### config.mk
export PLATFORM = asap7
export DESIGN_NAME = mode_select
export DESIGN_NICKNAME = d
export VERILOG_FILES = /design/src/rtl/mode_select.sv
export SDC_FILE = /design/constraint.sdc
export NUM_CORES = 1
export LEC_CHECK = 0
export BUFFER_PORTS_ARGS = -buffer_cell BUFx3_ASAP7_75t_R
export CAP_MARGIN = 20
export CORE_MARGIN = 1
export CORE_UTILIZATION = 43
export CORNER = BC
export CTS_CLUSTER_SIZE = 30
export DETAILED_ROUTE_END_ITERATION = 10
export PLACE_DENSITY = 0.64
export SYNTH_ARGS = -nofsm -noshare
export SYNTH_HDL_FRONTEND = slang
export SYNTH_SLANG_ARGS = --single-unit
### constraint.sdc
# times in ps, capacitances in fF
create_clock -name clk -period 285 [get_ports clk]
set_input_delay 42.75 -clock clk [delete_from_list [all_inputs] [get_ports clk]]
set_output_delay 42.75 -clock clk [all_outputs]
set_load 2 [all_outputs]
### src/rtl/mode_select.sv
// mode_select: synchronises and debounces NEXT/PREV buttons and steps a wrapping 2-bit mode
module mode_select #(
  parameter int DEBOUNCE_CYCLES = 500000,
  parameter int CNT_W = 19,
  parameter int NUM_MODES = 3
) (
  input  logic       clk,
  input  logic       reset,
  input  logic       btn_next_raw,
  input  logic       btn_prev_raw,
  input  logic       lock,
  output logic [1:0] mode,
  output logic       mode_changed
);
  localparam logic [1:0] TOP = 2'(NUM_MODES - 1);
  localparam logic [CNT_W-1:0] LAST = CNT_W'(DEBOUNCE_CYCLES - 1);
  logic [1:0] raw, s1, s2, deb, deb_d, ev;
  logic [CNT_W-1:0] cnt [2];
  logic nxt, prv, step;
  logic [1:0] mode_nx;
  assign raw = {btn_prev_raw, btn_next_raw};
  // channel 0 is NEXT, channel 1 is PREV
  always_ff @(posedge clk) begin
    for (int i = 0; i < 2; i++) begin
      if (!reset) begin
        s1[i] <= 1'b0;
        s2[i] <= 1'b0;
        deb[i] <= 1'b0;
        deb_d[i] <= 1'b0;
        cnt[i] <= '0;
      end else begin
        s1[i] <= raw[i];
        s2[i] <= s1[i];
        deb_d[i] <= deb[i];
        if (s2[i] == deb[i]) cnt[i] <= '0;
        else if (cnt[i] == LAST) begin
          deb[i] <= s2[i];
          cnt[i] <= '0;
        end else cnt[i] <= cnt[i] + 1'b1;
      end
    end
  end
  assign ev = deb & ~deb_d;
  assign nxt = ev[0];
  assign prv = ev[1];
  assign step = !lock && (nxt ^ prv);
  always_comb
    mode_nx = nxt ? ((mode == TOP) ? 2'd0 : mode + 2'd1)
                  : ((mode == 2'd0) ? TOP : mode - 2'd1);
  always_ff @(posedge clk) begin
    if (!reset) begin
      mode <= 2'd0;
      mode_changed <= 1'b0;
    end else begin
      mode_changed <= step;
      if (step) mode <= mode_nx;
    end
  end
endmodule

# Word level (Yosys, flattened, before mapping)
# Memory sizes are Yosys's and may differ from the RTL's.
# Index checks and enable logic that the tools add are counted.
# word_totals
register_bits	11
mem_bits_rw	38
in_bits	5
memories	1
# op_classes
reduce_logical	5
n_eq_ne	5
muxes	32
n_bitwise	11
n_addsub	4
# memory_table
memory	words	word_bits	rd	rd_clocked_by_memory_dff	wr	line_no	text
cnt	2	19	2	0	2	18	logic [CNT_W-1:0] cnt [2];
# ops
op	n
$mux W19	6
$add A19 B1 Y19 const B	2
$eq A19 B19 Y1 const B	2
$mux W1	23
$mux W2	3
$or A1 B1 Y1	6
$reduce_and A2 Y1	2
$add A2 B1 Y2 const B	1
$and A2 B2 Y2	1
$eq A1 B1 Y1	2
$eq A2 B2 Y1 const B	1
$logic_not A2 Y1	1
$not A1 Y1	2
$not A2 Y2	1
$sub A2 B1 Y2 const B	1
$logic_and A1 B1 Y1	1
$logic_not A1 Y1	1
$xor A1 B1 Y1	1

# Depth between registers and ports, before layout
# Gate-level depths: netlist of run 1.
# logic_depth
ltp_word	7
mapped_depth	7
ltp_nobuf	5

# Worst setup path after synthesis of run 1
# Ideal clock, no wire load.
# synth_path
path_kind	register to register
startpoint	memory cnt[0][0]
endpoint	memory cnt[0][18]
arrival_time_ps	204.4
t_required_ps	270.1
path_slack_ps	65.7
path_stages_with_launch	8
setup_ps	14.9
path_buffers	2
path_cell_list	DFFHQNx1 > OR5x1 > BUFx3 > OR4x1 > BUFx3 > OR4x1 > XOR2x2 > AND2x4
# synth_rtl
element	line_no
start: declaration	18

==> impl_metrics.toml, run 1 <==
[status]
outcome = "finished, final reports clean"

[sta]
fmax_mhz = 4360
rsz0062_at_grt = "no"
setup_viol = 0
fin_crit_ps = 230
min_period_over_period_pct = 80.5
finalClockSkew_ps = 4.08
hold_viol_final = 0
setup_total_negative_slack_ps = 0
slew_headroom_pct = 81.3
worst_slew_pin_slew_ps = 59.8
report.final.slew_viol_count = 0

[setup_path]
cp_cell_sequence = "OR5x1 -> OR4x1 -> OR4x1 -> XOR2x2 -> AND2x4"
crit_path_end_kind = "flop"
critPathLaunch = "cnt[0][0]"
path_common_cell = "OR4x1"
ff2ff_setup_slack_ps = 55
worstReg2RegEnd = "cnt[0][18]"
critical-path-slowest-cell = "DFFHQNx1"
reg2reg_from = "cnt[0][0]"
setup.worst_path.start_class = "flop"
reg2reg_depth = 5
cp_data_required_time_ps = 320
critical_path.max_fanout = 8
critical-path-max-stage-delay_ps = 53
crit_type = "reg2reg"
arrival_ps = 265
endpoint = "cnt[0][18]"

[pwr]
ir_worst_vdd_v = 0.00409
totalPowerFinal_mw = 0.435
p_per_area_nw_per_um2 = 12900
p_leak_nw = 20.4

[place]
placed_cell_area_um2 = 32.7
gp_congestion = 0.499
hpwl_um = 266
io_buffers = 7

[hold_path]
holdCritPathClass = "in2reg"
holdCritStartpoint = "btn_next_raw"

[clock_tree]
cts_root_buf = "BUFx2"
cts.sinks = 49
htreeDepth = 2
hold_buffers = 0
cts.clk_slew.worst_paths_ps = 33
cts_resized = 0
postCtsSetupRepairBufs = 0
cts_tree = "done"
max-clock-path-buffers = 2
cts-buffers-inserted = 5
clk_latency_ps = 42

[die]
io_pins = 8
dieArea_um2 = 109
die_w_um = 10.5
initial_core_util_pct = 43.6
fp-row-count = 31
design.core.area_um2 = 70.5
fp.dieH_um = 10.5

[global_route]
grt_max_degree = 20
grt_pass1_wl_um = 664
grt_pass1_vias = 1669
grt_overflow_total = 0
grtUsageTotal_pct = 4.57

[final_layout]
syn2layout_area_growth_pct = 9.72
fill_cells = 363
fin_area_um2 = 33.7
diodes = 0
drive_gt1_share_pct = 27.6
regArea_um2 = 14.3
multiInputGateArea_um2 = 15.3
fin_util_pct = 47.8
layout.nets = 232

[detailed_routing]
first_pass_iters = 3
wl_m3_um = 177
drtIter0Drc = 29
avgRoutedWirePerCell_um = 1.28
viasPerCell = 5.95
finalWirelength_um = 370
drc = 0
num_vias = 1725
wl_m4_um = 21
wl_m2_um = 162
ant_nets = 0

[logic_synthesis]
seq_area_frac_synth_pct = 46.5
ys.flop_type = "DFFHQNx1"
ys_async_sr_fraction_pct = 0
synth_compound_area_share_pct = 5.41
ys_types = 26
synth_fp_nets = 223
yosys-top-cells-area = "DFFHQNx1 46%, AND3x1 8.3%, NAND2x1 6.5%, OR3x1 4.6%, XOR2x2 4.2%"
synth_top_area_share_pct = 46.5
yosysWarnings = 1
synth_area_um2 = 30.7
syn_area_per_cell_um2 = 0.141
synthCells = 218
synth_most_common_cell = "DFFHQNx1"
synth_adder_area_share_pct = 0
yosys.area_share.simple_pct = 37.5
synth_seq_cells = 49
synth_common_cells = "49 x DFFHQNx1, 29 x AND3x1, 23 x NAND2x1, 17 x INVx1, 16 x OR3x1"
synth_top_area_cell = "DFFHQNx1"
synth_comb_area_leader = "simple AND/OR/NAND/NOR gates"
synth-xor-area-share_pct = 6.83

[flow_run]
maxCapViolCount = 0
[worst max-delay path, delay by kind of cell (launching register included)]
family        cells  cell delay (ps)
xor+xnor          1               27
simple gates      4              142
flops             1               53
[through the flow]
step                      worst slack [ps]  std cells  hold slack [ps]
after global placement                57.5        282             33.2
after detailed placement              55.3        282             33.6
final                                 55.4        290             7.94
after global routing                  47.9        290             4.86
after floorplan                       65.7        218             32.8
after CTS                             55.4        290             6.73
[routing by layer]
layer / vias up / part of all wire (%) / track usage [%]
M7: - / 0 / 0
M6: 0 / 0 / 0
M5: 0 / 2.4 / 1.64
M4: 11 / 5.7 / 1.87
M3: 45 / 48 / 8.62
M2: 917 / 44 / 10.3
M1: 752 / - / -
[cell usage in the layout (no fill, tap or decap), types with 2 or more instances in the layout]
cell / instances
OA21x2: 2
BUFx2: 5
NOR3x2: 2
OR3x1: 16
OAI21x1: 7
INVx1: 17
NOR2x1: 5
AND3x1: 29
XNOR2x2: 4
AND2x4: 3
OR4x1: 5
DFFHQNx1: 49
BUFx3: 7
XOR2x2: 8
AND2x2: 13
AND3x2: 2
AND4x1: 4
OR5x1: 5
OR2x2: 10
OA211x2: 3
AO21x1: 2
NAND2x1: 23
[area by class of cell]
type | count | share of cell area, %
Clock inverter | 1 | 0.216
Multi-Input combinational cell | 147 | 45.3
Timing Repair Buffer | 7 | 1.82
Inverter | 17 | 2.20
Sequential cell | 49 | 42.4
Clock buffer | 7 | 2.72
Tap cell | 62 | 5.36
[registers in the layout, indices dropped and copies added, names as in the netlist]
signal,flops
s1,2
cnt,38
s2,2
deb_d,2
deb,2
mode_changed,1
mode,2
[how the worst min path moves through the flow]
stage	endpoint	slack (ps)	cells past startpoint
final	s1[0]	8	2
after global routing	s1[0]	5	2
after CTS	s1[0]	7	2
after detailed placement	s2[1]	34	1
after global placement	s2[0]	33	1
after floorplan	s2[0]	33	1
[logic make-up (layout without fill, tap and decap cells)]
group	Yosys count	in the layout
AO/OA/AOI/OAI	15	15
XOR/XNOR	13	13
buffers and inverters	22	32
flip-flops	49	49
AND/OR/NAND/NOR	119	119
[power breakdown]
| part | leakage [nW] | switching [mW] | internal [mW] | total (mW) |
|---|---|---|---|---|
| sequential | 8.07 | 0.00106 | 0.259 | 0.260 |
| combinational | 11.5 | 0.00445 | 0.00382 | 0.00828 |
| clock | 0.810 | 0.0861 | 0.0813 | 0.167 |
No activity file was read; power rests on OpenSTA's default activity.
==> inputs of run 2 (changes only) <==
ABC_AREA = 1   (was unset)
PLACE_DENSITY = 0.66   (was 0.64)
clock period = 200 ps   (was 285 ps; I/O delays follow)
==> run 2 against run 1 <==
Effect of this change:
- core utilization decreased by 0.36 points
- synthesized area increased by 39%
- critical path depth increased by 1
- fmax increased by 22%
- non-clock buffer count increased by 12
- largest power group unchanged
==> impl_metrics.toml, run 2 <==
[status]
outcome = "finished, final reports clean"

[logic_synthesis]
seq_area_frac_synth_pct = 33.5
yosysWarnings = 1
synth_top_area_share_pct = 33.5
synth_area_um2 = 42.7
syn_area_per_cell_um2 = 0.127
synth_most_common_cell = "NOR2x1"
synthCells = 335
synth_top_area_cell = "DFFHQNx1"
ys_types = 24
yosys-top-cells-area = "DFFHQNx1 33%, NOR2x1 16%, NAND2x1 8.6%, NAND3x1 6.0%, AOI21x1 4.4%"
ys_async_sr_fraction_pct = 0
ys.flop_type = "DFFHQNx1"
synth_seq_cells = 49
synth_fp_nets = 340
synth_common_cells = "77 x NOR2x1, 49 x DFFHQNx1, 42 x NAND2x1, 41 x INVx1"

[final_layout]
drive_gt1_share_pct = 22.3
layout_commonest_cell = "NOR2x1"
layout.nets = 354
regMostFlops = "cnt"
syn2layout_area_growth_pct = 7.48
diodes = 0
largest_reg_flops = 38
most-common-layout-cells = "77 x NOR2x1, 49 x DFFHQNx1, 42 x NAND2x1, 41 x INVx1"
finalNonFillerCells = 422
fin_area_um2 = 45.9

[clock_tree]
cts.clk_slew.worst_paths_ps = 38
cts_resized = 0
cts-buffers-inserted = 5
htreeDepth = 2
cts_tree = "done"
clk_latency_ps = 45
cts.sinks = 49
cts_root_buf = "BUFx2"
max-clock-path-buffers = 2

[detailed_routing]
finalWirelength_um = 539
viasPerCell = 5.54
drtIter0Drc = 31
num_vias = 2338
avgRoutedWirePerCell_um = 1.28
first_pass_iters = 2
ant_nets = 0
drc = 0

[sta]
worst_slew_pin_slew_ps = 80.8
slew_headroom_pct = 74.7
report.final.slew_viol_count = 0
hold_viol_final = 0
holdWs_ps = 4.15
fin_crit_ps = 188
setup_viol = 0
rsz0062_at_grt = "no"
finalClockSkew_ps = 5.33
min_period_over_period_pct = 94.2
setup_total_negative_slack_ps = 0
fmax_mhz = 5310

[pwr]
p_leak_nw = 26.1
p_sw_mw = 0.150
pwr-share-seq_pct = 64.3
clkPwrFrac_pct = 32.8
ir_worst_vdd_v = 0.00385
power_switching_share_pct = 26.1
combPwrFrac_pct = 2.9
internal_power_mw = 0.426
p_per_area_nw_per_um2 = 12600

[setup_path]
path_common_cell = "NAND2x2"
setup.worst_path.start_class = "flop"
cp_cell_sequence = "NOR2x2 -> NAND2x2 -> NOR2x2 -> NAND2x2 -> NAND2x2 -> AOI21x1"
crit_path_end_kind = "flop"
critical-path-max-stage-delay_ps = 54
critical-path-slowest-cell = "DFFHQNx1"
cp_data_required_time_ps = 231
crit_type = "reg2reg"
critical_path.max_fanout = 18
arrival_ps = 220

[flow_run]
maxCapViolCount = 0

[die]
initial_core_util_pct = 44.2
fp-row-count = 36
design.core.area_um2 = 96.6
dieArea_um2 = 143
die_w_um = 12.0
fp.dieH_um = 12.0
io_pins = 8

[global_route]
grt_max_degree = 19
grt_pass1_vias = 2280
grt_pass1_wl_um = 963
grt_overflow_total = 0
grtUsageTotal_pct = 5.19

[place]
placed_cell_area_um2 = 44.7
io_buffers = 7
gp_congestion = 0.524
dp_cells = 410
hpwl_um = 413

[hold_path]
holdCritPathClass = "in2reg"
## run 2: cell count changes in the layout (fill, tap and decap cells not counted), sizes merged, moves of 15 or more
cell / change
NOR2: +77
AND3: -27
INV: +27
NAND2: +24
NAND3: +16
AOI21: +15
OR3: -15
## run 2: metal layers
metal	GRT usage, %	up-vias	routed length (um)
M5	1.37	0	9
M6	0	0	0
M1	-	1049	-
M7	0	-	0
M2	12.2	1244	253
M3	10.3	35	259
M4	1.47	10	16
## run 2: critical path: cells and delay by family (launching register included)
family | cells | cell delay [ps]
simple gates | 5 | 99
compound gates | 1 | 17
flops | 1 | 54
## run 2: final timing paths
kind / from / to / slack [ps] / cells after the start
worst min register to register: s1[0] / s2[0] / 36 / 1
worst max-delay path: cnt[0][2] / cnt[0][15] / 12 / 6
worst max register to register: cnt[0][2] / cnt[0][15] / 12 / 6
worst min-delay path: btn_next_raw / s1[0] / 4 / 3
## run 2: repair_timing
| action | CTS | global route |
|---|---|---|
| setup buffers | 0 | 1 |
| hold buffers | 3 | 0 |
| endpoints found under the setup margin | 0 | 2 |
| hold endpoints to repair | 5 | 0 |
## run 2: through the flow
stage          util (%)  setup slack [ps]  power [mW]
2_1_floorplan         -              19.7       0.399
3_3_place_gp       46.3              16.9       0.399
3_5_place_dp       46.3              12.6       0.400
4_1_cts            47.4              8.74       0.579
5_1_grt            47.5              1.79       0.589
6_report           47.5              11.5       0.576
## run 2: power by group through the flow
stage                     clock network (mW)  registers, mW  logic (mW)
after floorplan                            0          0.384      0.0143
after global routing                   0.201          0.371      0.0173
after CTS                              0.192          0.370      0.0164
final                                  0.189          0.370      0.0165
after global placement                     0          0.384      0.0150
after detailed placement                   0          0.385      0.0151
## run 2: area by class of cell
cell class,instances,area (um^2)
fillers,487,50.7
multi-input cells,231,25.0
flip-flops and latches,49,14.3
well taps,72,2.10
inverters,43,1.91
repair buffers,19,1.68
clock inverters,3,0.525
clock buffers,5,0.365
## run 2: logic make-up (layout without fill, tap and decap cells)
kind of cell	Yosys count	after routing	synth area share, %
simple gates	170	170	40.2
buf+inv	55	70	7.93
flops	49	49	33.5
compound gates	40	40	10.5
xor+xnor	21	21	7.89
==> inputs of run 3 (changes only) <==
ABC_AREA = unset   (was 1)
==> run 3 against run 2 <==
Effect of this change:
- worst hold slack got worse by 0.52 ps
- worst setup slack got worse by 8.3 ps
- non-clock buffer count increased by 18
- clock skew decreased by 1.0 ps
- die area decreased by 24%
- fmax decreased by 4.2%
- total power decreased by 4.8%
- first-iteration DRC count increased by 45%
- sequential share of layout area increased by 8.6 points
- critical endpoint is now cnt[1][15]
- largest power group unchanged
==> impl_metrics.toml, run 3 (synthesis gave the netlist of run 1 again) <==
[status]
outcome = "finished, final reports clean"

[hold_path]
holdCritPathClass = "in2reg"

[global_route]
grt_pass1_wl_um = 718
grt_overflow_total = 0
grt_pass1_vias = 1802
grt_max_degree = 20
grtUsageTotal_pct = 4.90

[setup_path]
crit_type = "reg2reg"
crit_path_end_kind = "flop"
cp_data_required_time_ps = 234
arrival_ps = 230
critical_path.max_fanout = 4
setup.worst_path.start_class = "flop"

[final_layout]
fill_cells = 335
layout.nets = 262
multiInputGateArea_um2 = 15.3
drive_gt1_share_pct = 36.2
finalNonFillerCells = 319
largest_reg_flops = 38
regArea_um2 = 14.3
layout_commonest_cell = "DFFHQNx1"
regMostFlops = "cnt"
most-common-layout-cells = "49 x DFFHQNx1, 35 x BUFx3, 29 x AND3x1, 23 x NAND2x1, 17 x INVx1"
syn2layout_area_growth_pct = 16.8
fin_util_pct = 50.9
diodes = 0

[detailed_routing]
viasPerCell = 5.76
drc = 0
num_vias = 1837
drtIter0Drc = 45
finalWirelength_um = 397
avgRoutedWirePerCell_um = 1.24
ant_nets = 0
first_pass_iters = 3

[sta]
finalWorstSetupSlack_ps = 3.21
fin_crit_ps = 197
min_period_over_period_pct = 98.4
rsz0062_at_grt = "yes"
hold_viol_final = 0
report.final.slew_viol_count = 0
fmax_mhz = 5080
setup_total_negative_slack_ps = 0
slew_headroom_pct = 80.5
finalClockSkew_ps = 4.31
setup_viol = 0
worst_slew_pin_slew_ps = 62.3

[clock_tree]
cts.sinks = 49
cts.clk_slew.worst_paths_ps = 30
max-clock-path-buffers = 2
clk_latency_ps = 42
htreeDepth = 2
cts-buffers-inserted = 5
cts_tree = "done"
cts_root_buf = "BUFx2"
cts_resized = 0

[pwr]
p_leak_nw = 24.3
ir_worst_vdd_v = 0.00312
p_per_area_nw_per_um2 = 15300
totalPowerFinal_mw = 0.548

[die]
initial_core_util_pct = 43.6
die_w_um = 10.5
dieArea_um2 = 109
fp-row-count = 31
design.core.area_um2 = 70.5
fp.dieH_um = 10.5
io_pins = 8

[place]
dp_cells = 310
dpl_worst_slack_ps = -0.406
io_buffers = 7
hpwl_um = 295
gp_congestion = 0.508

[flow_run]
maxCapViolCount = 0
==> run 3: changes by cell type in the layout (fill, tap and decap cells not counted), sizes merged, moves of 7 or more <==
cell	previous run	this run
NOR2	82	5
INV	45	17
AND3	4	31
NAND2	47	23
BUF	24	44
NAND3	16	0
AOI21	16	1
OR3	1	16
OR2	0	10
OAI21	14	7
==> run 3: routing by layer <==
layer / GRT usage [%] / routed length (um)
M2: 11.2 / 183
M3: 9.64 / 189
M4: 1.76 / 17
M5: 1.22 / 6
M6: 0 / 0
M7: 0 / 0
==> run 3: metrics by stage <==
step                      cell area (um^2)  hold slack, ps
after global placement                35.2            33.1
after floorplan                       30.8            32.2
after CTS                             35.9            2.10
after global routing                  35.9            1.79
after detailed placement              35.2            33.4
final                                 35.9            3.63
==> run 3: worst paths after layout <==
check | from | endpoint | slack, ps | cells past startpoint
worst max register to register | cnt[1][3] | cnt[1][15] | 3 | 5
worst min register to register | s1[1] | s2[1] | 32 | 1
worst max-delay path | cnt[1][3] | cnt[1][15] | 3 | 5
worst min-delay path | reset | mode[1] | 4 | 2
==> run 3: worst max-delay path, stage by stage, from the launching register on <==
cell and delay [ps]:
DFFHQNx1 41, OR5x1 41, OR5x1 37, OR3x1 30, XOR2x2 27, AND2x4 13
==> run 3: repair_timing <==
item,CTS,global route
setup buffers,0,0
endpoints found under the setup margin,0,3
hold buffers,2,0
hold endpoints to repair,2,0
==> run 3: where the power goes <==
part | total, mW | switching (mW) | internal, mW
combinational | 0.0138 | 0.00717 | 0.00663
clock | 0.165 | 0.112 | 0.0525
sequential | 0.369 | 0.00105 | 0.368
==> run 3: area by class of cell <==
class	count	area share, %
clock buffer	7	1.54
inverter	17	2.07
multi-input combinational	147	42.6
sequential	49	39.8
tap	62	5.03
timing repair buffer	37	8.93
